--- config.mk ---
export PLATFORM = asap7
export DESIGN_NAME = flag_stack
export DESIGN_NICKNAME = d
export VERILOG_FILES = /design/src/rtl/flag_stack.sv
export SDC_FILE = /design/constraint.sdc
export NUM_CORES = 1
export LEC_CHECK = 0
export ABC_AREA = 1
export BUFFER_PORTS_ARGS = -buffer_cell BUFx3_ASAP7_75t_R
export CAP_MARGIN = 10
export CORE_UTILIZATION = 49
export CORNER = TC
export CTS_CLUSTER_DIAMETER = 20
export DETAILED_ROUTE_END_ITERATION = 10
export GPL_TIMING_DRIVEN = 1
export HOLD_SLACK_MARGIN = 3.0
export PLACE_DENSITY = 0.86
export SLEW_MARGIN = 20
export SYNTH_ARGS = -nofsm -noshare
export SYNTH_HDL_FRONTEND = slang
export SYNTH_SLANG_ARGS = --single-unit
--- constraint.sdc ---
# times in ps, capacitances in fF
create_clock -name clk -period 210 [get_ports clk]
set_input_delay 42 -clock clk [delete_from_list [all_inputs] [get_ports clk]]
set_output_delay 42 -clock clk [all_outputs]
set_load 5 [all_outputs]
--- src/rtl/flag_stack.sv ---
// CPU status-flag register with a DEPTH-entry LIFO shadow stack for nested interrupts.
// Define FLAG_STACK_ERR_EN to build the sticky ovf_err/unf_err registers; otherwise both tie to 0.
module flag_stack #(
    parameter  int NUM_FLAGS = 2,
    parameter  int DEPTH     = 4,
    localparam int LW        = $clog2(DEPTH + 1)
) (
    input  logic                 clk,
    input  logic                 reset,
    input  logic [NUM_FLAGS-1:0] flg_in,
    input  logic [NUM_FLAGS-1:0] flg_ld,
    input  logic [NUM_FLAGS-1:0] flg_set,
    input  logic [NUM_FLAGS-1:0] flg_clr,
    input  logic                 push,
    input  logic                 pop,
    input  logic                 err_clr,
    output logic [NUM_FLAGS-1:0] flg_out,
    output logic [LW-1:0]        level,
    output logic                 empty,
    output logic                 full,
    output logic                 ovf_err,
    output logic                 unf_err
);

    logic [NUM_FLAGS-1:0] flg_q;
    logic [NUM_FLAGS-1:0] flg_nxt;
    logic [NUM_FLAGS-1:0] top_val;
    logic [NUM_FLAGS-1:0] stack_q [DEPTH];
    logic [LW-1:0]        level_q;
    logic [LW-1:0]        top_idx;
    logic                 push_only;
    logic                 pop_only;
    logic                 do_push;
    logic                 do_pop;

    assign empty     = (level_q == '0);
    assign full      = (level_q == LW'(DEPTH));
    // A simultaneous push and pop cancels: nothing moves and no error is raised.
    assign push_only = push & ~pop;
    assign pop_only  = pop & ~push;
    assign do_push   = push_only & ~full;
    assign do_pop    = pop_only & ~empty;
    assign top_idx   = level_q - LW'(1);

    always_comb begin
        // NOTE: every always_comb output gets a default before any branch, so no latch is inferred.
        top_val = '0;
        for (int i = 0; i < DEPTH; i++) begin
            if (top_idx == LW'(i)) begin
                top_val = stack_q[i];
            end
        end
    end

    // Clear beats set beats load; a restore from the stack overrides all three.
    always_comb begin
        flg_nxt = flg_q;
        for (int b = 0; b < NUM_FLAGS; b++) begin
            if (flg_clr[b]) begin
                flg_nxt[b] = 1'b0;
            end else if (flg_set[b]) begin
                flg_nxt[b] = 1'b1;
            end else if (flg_ld[b]) begin
                flg_nxt[b] = flg_in[b];
            end
        end
        if (do_pop) begin
            flg_nxt = top_val;
        end
    end

    always_ff @(posedge clk) begin
        // NOTE: sequential state uses non-blocking assignments only, so every register samples pre-edge values.
        if (reset) begin
            flg_q   <= '0;
            level_q <= '0;
            // NOTE: the shadow entries are explicitly reset; stale flags must never be observable after reset.
            for (int i = 0; i < DEPTH; i++) begin
                stack_q[i] <= '0;
            end
        end else begin
            flg_q <= flg_nxt;
            for (int i = 0; i < DEPTH; i++) begin
                if (do_push && (level_q == LW'(i))) begin
                    stack_q[i] <= flg_q;
                end
            end
            if (do_push) begin
                level_q <= level_q + LW'(1);
            end else if (do_pop) begin
                level_q <= level_q - LW'(1);
            end
        end
    end

`ifdef FLAG_STACK_ERR_EN
    logic ovf_q;
    logic unf_q;

    // A new error in the same cycle as err_clr wins.
    always_ff @(posedge clk) begin
        if (reset) begin
            ovf_q <= 1'b0;
            unf_q <= 1'b0;
        end else begin
            if (push_only && full) begin
                ovf_q <= 1'b1;
            end else if (err_clr) begin
                ovf_q <= 1'b0;
            end
            if (pop_only && empty) begin
                unf_q <= 1'b1;
            end else if (err_clr) begin
                unf_q <= 1'b0;
            end
        end
    end

    assign ovf_err = ovf_q;
    assign unf_err = unf_q;
`else
    logic unused_err_clr;

    assign unused_err_clr = err_clr;
    assign ovf_err        = 1'b0;
    assign unf_err        = 1'b0;
`endif

    assign flg_out = flg_q;
    assign level   = level_q;

endmodule

### After elaboration in Yosys (flattened, before gate mapping)

Memories as Yosys holds them, arrays and structs flattened.
Cells that the tools add are included.

| cells by class | value |
|---|---|
| add/sub/neg operators | 2 |
| reductions and logical operators | 9 |
| equal/unequal tests | 7 |
| bitwise operators | 12 |
| muxes and demuxes | 31 |

Operators with widths:

| kind | count |
|---|---|
| 2-to-1 mux 1 bit | 20 |
| 2-to-1 mux 2 bit | 9 |
| equality test 3 x 2 -> 1 bit (second input constant) | 4 |
| nonzero test 4 bit | 2 |
| equality test 3 x 1 -> 1 bit (second input constant) | 2 |
| zero test 3 bit | 2 |
| 2-to-1 mux 3 bit | 2 |
| AND 1 bit | 4 |
| logical AND 1 bit | 4 |
| inverter 1 bit | 4 |
| OR 1 bit | 4 |
| adder 3 x 1 -> 3 bit (second input constant) | 1 |
| equality test 3 bit (second input constant) | 1 |
| subtractor 3 x 1 -> 3 bit (second input constant) | 1 |
| nonzero test 2 bit | 1 |

| word-level totals | value |
|---|---|
| memories kept | 1 |
| memory bits (writable) | 8 |
| output and inout port bits | 9 |
| register bits after elaboration | 5 |
| input bits | 13 |

Memories:

| name | words | bits a word | rd ports | clocked after Yosys merged registers in | wr ports | line | source |
|---|---|---|---|---|---|---|---|
| stack_q | 4 | 2 | 4 | 0 | 4 | 28 | `logic [NUM_FLAGS-1:0] stack_q [DEPTH];` |

### Logic depth before layout (Yosys ltp)

Gate-level depths: netlist (run 1).

| logic depth | value |
|---|---|
| depth in word-level cells | 8 |
| depth in mapped cells | 7 |

### Least setup slack after synthesis (run 1)

OpenSTA, ideal clock, no wires.

| timing | value |
|---|---|
| path kind | register to register |
| from | reg level_q[0] (netlist: level[0]) |
| to | mem stack_q[0][0] |
| path slack | 1.6 ps |
| data arrival time | 188.1 ps |
| stages on the path, launching flop included | 6 |
| cells stage by stage | DFFHQNx1 BUFx6f NAND2x2 NOR2x1 AO21x1 OAI22x1 |

RTL lines:

| item | line | source |
|---|---|---|
| start, declared | 29 | `logic [LW-1:0] level_q;` |
| start signal, assigned | 89 | `level_q <= level_q + LW'(1);` |
| start signal, assigned | 91 | `level_q <= level_q - LW'(1);` |
| end, declared | 28 |  |

### Worst setup path in the final report (run 1)

| timing | value |
|---|---|
| from | reg level_q[1] (netlist: level[1]) |
| to | out empty |

| on the way | value |
|---|---|
| cells in the longest elaborated chain, start to end | 1 |

Ends and longest elaborated chain:

| item | line | source |
|---|---|---|
| zero test 3 bit | 36 | `assign empty = (level_q == '0);` |
| end, declared | 19 | `output logic empty,` |

Every way passes these cells.

==> impl_results.md, run 1 <==
* CP max FO at 2
* Setup slack after layout at -15.8 ps
* Top-level I/O count at 22
* Final WL at 267 um
* Unrepaired setup endpoints after global routing: true
* WL/cell at 1.48 um
* Hold slack at 13.1 ps
* Max_cap viols at 0
* Fin. max-slew vios at 0
* Via density at 5.65
* Synth area leader: DFFHQNx1
* Sequential area share after synthesis at 0.293
* Worst Setup SP: level[1]
* Post-Layout Cell Count at approximately 180
* Final setup violation count at 7
* Slew @ Worst Pin at just under 60 ps
* Die area at 50.9 um2
* First-pass GRT wire length at between 400 and 500 um
* Unique masters post-synth at 22
* Ranking of synthesized cells by area: DFFHQNx1 (29%), AOI21x1 (8.1%), NAND2x1 (7.4%)
* First drt pass iteration count at 2
* Initial Util at 0.524
* Max VDD drop at approximately 0.0041 V
* Worst skew pair latency at 42 ps
* Clock sink count at 13
* Worst r2r dst: level[1]
* Core region area at between 20 and 25 um2
* Vias in the first global route at a little over 1000
* Num rows at 18
* Worst reg2reg startpoint: level[0]
* Crit. End Element: output pin
* CTS buffer count at 3
* Worst EP required at about 170 ps
* Crit share post-route at 1.08
* Post-layout min period at between 200 and 250 ps
* RD Place Congestion at 0.507
* Clock Pin Slew Worst Setup and Hold Paths at approximately 24 ps
* Gate Count Post-Synth at ~100
* Horiz. Die Dim at about 7.1 um
* Placed cells at about 170
* Final Util at 0.761
* Post-route cell area at between 15 and 20 um2
* Post-Place Worst Slack at -5.36 ps
* Area grow syn2layout at 45.1%
* Clk buf depth at 2
* Root buffer cell: BUFx2
* Post-DRT Antenna Nets at 0
* # nets final at between 150 and 200
* Overall power at 0.212 mW
* Area of the mapped netlist at approximately 13 um2
* Crit path DAT at 184 ps
* Max H-tree Level at 1
* Yosys warnings at 1
* Tot GR Track Use at 0.0667
* Yosys reg bits at 13
* Worst setup SP type: register
* Kind of critical path: register to output pin
* Worst hold path type: input pin to register
* Yosys top cell area share at 0.293
* Leak at between 15 and 20 nW
* Post-synth top flop: DFFHQNx1
* Fmax at around 4.4 GHz
* Power per cell area at 11300 mW/mm2
* Worst clock skew at about 3.0 ps
* Largest net degree at the start of global routing at 9
* Vias at a little over 1000
* GRT overflow at 0
* Flop-to-flop setup slack at -3 ps
* Failing checks: setup timing
* Synth Area per Inst at approximately 0.13 um2
* Final hold vios at 0
* CP Capture Point: empty
* Share of layout cells above drive strength 1 at 0.497
* DIE HEIGHT at between 7 and 8 um
* DP HPWL at roughly 200 um
* Slew HR at 0.816
* Most common cell after layout, fill and taps aside: BUFx3
* Status: finished with violations
* CTS tree: built
* DRT iter0 DRCs at 17
* Placed Area at 16.3 um2
* FF-to-FF path depth at 7
* FFs w/ async S/R, synth at 0
* Drc violations at 0
* Antenna cells at 0
* Most frequent cells in the layout: BUFx3 (32), DFFHQNx1 (13), BUFx6f (11), INVx1 (9), AOI21x1 (9)
* I/O Buffers at 18
* Total Neg Setup Slack at -40.7 ps
## cells by family after synthesis
kind of cell,share of synthesized area
flip-flops,0.293
XOR/XNOR,0.0124
buffers and inverters,0.105
other,0.00338
AO/OA/AOI/OAI,0.262
AND/OR/NAND/NOR,0.325
## critical path: stages, from the launching register on
cell	delay [ps]
DFFHQNx1	65
NAND2x2	22
BUFx6f	22
NOR2x2	11
BUFx6f	21
## state kept, by name, summed over array words and instances (netlist names)
signal   cells
flg_out      2
level        3
stack_q      8
## area by class of cell
type,instances,area [um2]
Clock buffer,4,0.292
Inverter,15,0.787
Multi-Input combinational cell,68,8.35
Timing Repair Buffer,43,4.40
Tap cell,36,1.05
Fill cell,112,5.90
Tie cell,2,0.0875
Sequential cell,13,3.79
## report_power, final
group	switching, mW	internal [mW]
clock	0.0237	0.0193
sequential	0.00272	0.0768
combinational	0.0466	0.0425
## synthesized netlist by cell type (all sizes together) (2+ instances only)
master	number
NOR2	10
NAND2	13
BUF	6
NAND3	2
INV	15
OAI22	6
AOI21	9
OR2	4
AO21	6
NOR3	6
DFFHQN	13
AND3	2
OAI21	8
## routing by layer
layer | GRT usage | routed length, um | vias to the layer above
M5 | 0.0211 | 9 | 0
M3 | 0.133 | 140 | 49
M4 | 0.0298 | 24 | 12
M1 | - | - | 411
M7 | 0 | 0 | -
M6 | 0 | 0 | 0
M2 | 0.142 | 92 | 550
## how the worst min path moves through the flow
stage | slack, ps | to | from | depth (start not counted)
after floorplan | 50 | stack_q[0][1] | stack_q[0][1] | 1
after global placement | 51 | stack_q[3][0] | stack_q[3][0] | 1
after detailed placement | 52 | stack_q[3][0] | stack_q[3][0] | 1
after CTS | 13 | level[0] | reset | 2
after global routing | 13 | level[0] | reset | 2
final | 13 | level[0] | reset | 2
## what timing repair did
item                       CTS  global route
resized for setup           20             6
cloned                       0             0
pin swaps                    4            10
hold buffers                 0             0
setup buffers                7             6
setup endpoints to repair    6            13
(Power assumes the default switching activity.)
==> inputs of run 2 (changes only) <==
Settings changed: CORE_ASPECT_RATIO from default to 1.5, REMOVE_ABC_BUFFERS from default to 1.
==> impl_results.md, run 2 (synthesized netlist as in run 1, its figures left out) <==
* Status: finished with violations
* Failing checks: setup timing
* Placed cells at 173 (+4.8%)
* Final Util at 0.742 (-0.0187)
* Antenna cells at 0 (unchanged)
* Crit. End Element: output pin
* CTS buffer count at 3 (unchanged)
* M4 usage at 0.0183 (-0.0115)
* Post-Layout Cell Count at 194 (+7.2%)
* Num rows at 23 (+5)
* First-pass GRT wire length at 450 um (+3.7%)
* CP Capture Point: full
* Post-route cell area at 19.2 um2 (+2.1%)
* Vias at 1036 (+1.4%)
* Reg with most FFs: stack_q
* Worst-path cell with the longest stage delay: DFFHQNx1
* Tot GR Track Use at 0.0725 (+0.00581)
* Max VDD drop at 0.00538 V (+30%)
* Total Neg Setup Slack at -59.1 ps (-18.4 ps)
* DP HPWL at 204 um (+2.1%)
* Worst skew pair latency at 42 ps (about the same)
* Most frequent cells in the layout: BUFx3 (36), DFFHQNx1 (11), INVx1 (9), AOI21x1 (9), BUFx6f (9)
* Vias in the first global route at 1062 (+5.1%)
* Root buffer cell: BUFx2
* Fmax at 4.34 GHz (-2.0%)
* RD Place Congestion at 0.495 (-2.2%)
* Final hold vios at 0 (unchanged)
* Worst clock skew at 2.65 ps (-0.378 ps)
* Area grow syn2layout at 48.1%
* Worst hold path type: input pin to register
* Via density at 5.34 (-5.4%)
* Crit-path most repeated cell: BUFx6f
* Max H-tree Level at 1 (unchanged)
* Setup slack after layout at -20.5 ps (-4.72 ps)
* Unrepaired setup endpoints after global routing: true
* # nets final at 162 (+1.9%)
* Fin. max-slew vios at 0 (unchanged)
* Max_cap viols at 0 (unchanged)
* Post-DRT Antenna Nets at 0 (unchanged)
* GRT Max-Usage Layer: M3
* Worst EP required at 168 ps (about the same)
* Critical path, cell by cell: NAND2x2, BUFx6f, NOR2x2, BUFx6f
* Worst r2r dst: level[1]
* I/O Buffers at 18 (unchanged)
* M2 Wirelength at 87 um (-5.4%)
* Crit share post-route at 1.10 (+0.0225)
* Power per cell area at 11300 mW/mm2 (-0.23%)
* Leak at 18.3 nW (+1.6%)
* Worst reg2reg startpoint: level[0]
* Die area at 51.4 um2 (+0.82%)
* Worst Setup SP: level[0]
* Slew HR at 0.805 (-0.0110)
* Worst setup SP type: register
* FF-to-FF path depth at 7 (unchanged)
* Drc violations at 0 (unchanged)
* Final setup violation count at 9 (+2)
* Share of layout cells above drive strength 1 at 0.527 (+0.0305)
* Core region area at 25.8 um2 (+4.7%)
* Clock Pin Slew Worst Setup and Hold Paths at 25 ps (about the same)
* Post-layout min period at 231 ps (+4.72 ps)
* First drt pass iteration count at 2 (unchanged)
* Crit path DAT at 189 ps (+5 ps)
* Initial Util at 0.501 (-0.0234)
* Most common cell after layout, fill and taps aside: BUFx3
* Flop-to-flop setup slack at -6 ps (-3 ps)
* Overall power at 0.216 mW (+1.9%)
* CP peak stage delay at 66 ps (about the same)
* Routed M4 length at 13 um (-46%)
* CP max FO at 3 (+1)
* M3 WL post-DR at 154 um (+10%)
* Horiz. Die Dim at 6.19 um (-13%)
* Flip-flop count of the largest register after layout at 8 (unchanged)
* Grt M2 use at 0.125 (-0.0171)
* CTS tree: built
* Clk buf depth at 2 (unchanged)
* Kind of critical path: register to output pin
* Largest net degree at the start of global routing at 8 (-1)
* Slew @ Worst Pin at 62.5 ps (+3.53 ps)
* Final WL at 278 um (+4.1%)
* DIE HEIGHT at 8.29 um (+16%)
* WL/cell at 1.43 um (-2.9%)
* GRT overflow at 0 (unchanged)
* M3 Usage GRT at 0.160 (+0.0269)
* Placed Area at 16.3 um2 (unchanged)
* DRT iter0 DRCs at 4 (-13)
* Top-level I/O count at 22 (unchanged)
* Clock sink count at 13 (unchanged)
==> run 2: cell types whose count changed in the layout (fill, tap and decap cells not counted), sizes merged <==
| cell | delta |
|---|---|
| BUF | +3 |
==> run 2: critical path, delay by kind of cell (launching register included) <==
kind | cells | cell delay, ps
buffers and inverters | 2 | 43
DFF | 1 | 66
and+or+nand+nor | 2 | 36
==> run 2: metrics by stage <==
stage / worst slack (ps) / hold slack [ps]
6_report: -20.5 / 13.7
5_1_grt: -26.9 / 11.5
4_1_cts: -19.4 / 12.3
3_5_place_dp: 1.68 / 51.7
3_3_place_gp: 4.75 / 51.2
2_1_floorplan: -28.7 / 36.7
==> run 2: worst min-delay path by stage <==
stage                  start       endpoint  slack (ps)  cells after the start
2_1_floorplan          reset       level[0]          37                      1
3_3_place_gp   stack_q[3][0]  stack_q[3][0]          51                      1
3_5_place_dp   stack_q[3][0]  stack_q[3][0]          52                      1
4_1_cts                reset       level[0]          12                      2
5_1_grt                reset       level[0]          11                      2
6_report               reset       level[0]          14                      2
==> run 2: metal layers <==
metal / part of all wire / up-vias
M1: - / 418
M2: 0.31 / 559
M3: 0.55 / 41
M4: 0.047 / 18
M5: 0.086 / 0
M6: 0 / 0
M7: 0 / -
==> run 2: timing repair <==
item / 4_1_cts / 5_1_grt
pin swaps: 2 / 12
setup buffers: 7 / 11
hold buffers: 0 / 0
gates resized for setup: 20 / 9
setup endpoints to repair: 4 / 15
==> run 2: cell type report <==
class	count	area, um2
flip-flops and latches	13	3.82
tie cells	2	0.0875
repair buffers	46	4.58
fillers	120	6.66
inverters	15	0.787
multi-input cells	68	8.25
clock buffers	4	0.292
well taps	46	1.34
==> run 2: power breakdown <==
| group | leakage [nW] | switching [mW] | total [mW] | internal, mW |
|---|---|---|---|---|
| registers | 2.98 | 0.00399 | 0.0810 | 0.0770 |
| clock network | 0.273 | 0.0247 | 0.0441 | 0.0194 |
| logic | 15.0 | 0.0457 | 0.0906 | 0.0448 |
| total | 18.3 | 0.0744 | 0.216 | 0.141 |
==> inputs of run 3 (changes only) <==
==> constraint.sdc (replaced) <==
# times in ps, capacitances in fF
create_clock -name clk -period 210 [get_ports clk]
set_input_delay 21 -clock clk [delete_from_list [all_inputs] [get_ports clk]]
set_output_delay 21 -clock clk [all_outputs]
set_load 5 [all_outputs]
==> impl_results.md, run 3 (synthesized netlist as in run 1, its figures left out) <==
* Status: finished with violations
* Failing checks: setup timing
* Largest net degree at the start of global routing at 8 (unchanged)
* Vias in the first global route at 1011 (-4.8%)
* Clk buf depth at 2 (unchanged)
* Initial Util at 0.501 (unchanged)
* CP max FO at 4 (+1)
* Worst hold path type: input pin to register
* Crit path DAT at 245 ps (+56 ps)
* Final setup violation count at 1 (-8)
* Core region area at 25.8 um2 (unchanged)
* Most common cell after layout, fill and taps aside: BUFx3
* # nets final at 162 (unchanged)
* First-pass GRT wire length at 400 um (-11%)
* CTS tree: built
* Share of layout cells above drive strength 1 at 0.473 (-0.0541)
* Hold slack at 7.08 ps (-6.67 ps)
* DIE HEIGHT at 8.29 um (unchanged)
* Slew HR at 0.784 (-0.0207)
* Final hold vios at 0 (unchanged)
* Max_cap viols at 0 (unchanged)
* Post-Place Worst Slack at 2.99 ps (+1.32 ps)
* M2 Wirelength at 74 um (-15%)
* DRT iter0 DRCs at 4 (unchanged)
* Top-level I/O count at 22 (unchanged)
* Vias at 1019 (-1.6%)
* Drc violations at 0 (unchanged)
* Reg with most FFs: stack_q
* Tot GR Track Use at 0.0641 (-0.00834)
* Crit-path most repeated cell: NOR2x2
* Worst clock skew at 2.59 ps (-0.0621 ps)
* Via density at 5.25 (-1.6%)
* Unrepaired setup endpoints after global routing: true
* Worst EP required at 244 ps (+76 ps)
* Placed Area at 16.4 um2 (+0.54%)
* Post-DRT Antenna Nets at 0 (unchanged)
* CTS buffer count at 3 (unchanged)
* Max VDD drop at 0.00479 V (-11%)
* Post-route cell area at 18.7 um2 (-2.6%)
* Max H-tree Level at 1 (unchanged)
* Setup slack after layout at -0.622 ps (+19.9 ps)
* Critical path, cell by cell: BUFx3, BUFx6f, XNOR2x2, OAI21x1, NAND2x1, NOR2x2, NOR2x2
* GRT overflow at 0 (unchanged)
* Crit share post-route at 1.00 (-0.0949)
* Crit-path leading delay family: flip-flops
* Antenna cells at 0 (unchanged)
* M3 WL post-DR at 159 um (+3.2%)
* Area grow syn2layout at 44.3%
* Power per cell area at 11100 mW/mm2 (-1.1%)
* Post-layout min period at 211 ps (-19.9 ps)
* Kind of critical path: register to register
* Routed M4 length at 17 um (+31%)
* Fin. max-slew vios at 0 (unchanged)
* I/O Buffers at 18 (unchanged)
* Flip-flop count of the largest register after layout at 8 (unchanged)
* Critical path buffer and inverter count at 2 (unchanged)
* Most frequent cells in the layout: BUFx3 (36), DFFHQNx1 (13), INVx1 (11), AOI21x1 (9)
* Num rows at 23 (unchanged)
* Fmax at 4.75 GHz (+9.5%)
* WL/cell at 1.40 um (-2.2%)
* Final Util at 0.723 (-0.0192)
* Clock Pin Slew Worst Setup and Hold Paths at 25 ps (about the same)
* First drt pass iteration count at 4 (+2)
* Crit. End Element: register
* CP peak stage delay at 65 ps (about the same)
* Root buffer cell: BUFx2
* Final WL at 272 um (-2.2%)
* DP HPWL at 203 um (-0.34%)
* Clock sink count at 13 (unchanged)
* Worst-path cell with the longest stage delay: DFFHQNx1
* Die area at 51.4 um2 (unchanged)
* Worst skew pair latency at 42 ps (about the same)
* RD Place Congestion at 0.487 (-1.7%)
* Horiz. Die Dim at 6.19 um (unchanged)
* Slew @ Worst Pin at 69.1 ps (+6.63 ps)
* Leak at 17.4 nW (-4.9%)
* Worst setup SP type: register
-- run 3: power breakdown --
part           switching [mW]  leakage (nW)  internal [mW]  total [mW]
Combinational          0.0441          14.3         0.0400      0.0841
Clock                  0.0251         0.273         0.0194      0.0445
Sequential            0.00241          2.87         0.0767      0.0791
Total                  0.0716          17.4          0.136       0.208
-- run 3: final cells by class --
| cell class | instances | area (um2) |
|---|---|---|
| Inverter | 15 | 0.729 |
| Tap cell | 46 | 1.34 |
| Fill cell | 119 | 7.16 |
| Multi-Input combinational cell | 68 | 8.03 |
| Timing Repair Buffer | 46 | 4.39 |
| Clock buffer | 4 | 0.292 |
| Tie cell | 2 | 0.0875 |
| Sequential cell | 13 | 3.79 |
-- run 3: what timing repair did --
action	CTS	global route
endpoints found under the hold margin	1	2
hold buffers	1	2
pin swaps	4	6
setup endpoints to repair	2	12
gates resized for setup	9	4
setup buffers	6	7
-- run 3: metal layers --
metal  part of all wire  GRT usage  vias to the layer above
M1                    -          -                      419
M7                    0          0                        -
M6                    0          0                        0
M2                 0.27      0.106                      532
M3                 0.58      0.147                       48
M5                0.074     0.0433                        0
M4                0.063     0.0113                       20
-- run 3: final timing paths --
check / from / cells after the start / slack [ps] / end
hold reg to reg: stack_q[3][0] / 1 / 51 / stack_q[3][0]
setup / recovery: level[1] / 7 / -0.6 / level[1]
setup reg to reg: level[1] / 7 / -0.6 / level[1]
hold / removal: reset / 3 / 7 / level[0]
-- run 3: through the flow --
stage | power (mW) | std cells | TNS (ps)
3_5_place_dp | 0.148 | 174 | 0
4_1_cts | 0.197 | 185 | -8.10
5_1_grt | 0.213 | 194 | -35.9
6_report | 0.208 | 194 | -0.622
3_3_place_gp | 0.147 | 174 | 0
2_1_floorplan | 0.124 | 98 | -196
-- run 3: worst register-to-register path: stages (launching register included) --
cell and delay, ps:
DFFHQNx1 65, BUFx3 31, BUFx6f 22, XNOR2x2 31
OAI21x1 12, NAND2x1 17, NOR2x2 15, NOR2x2 10
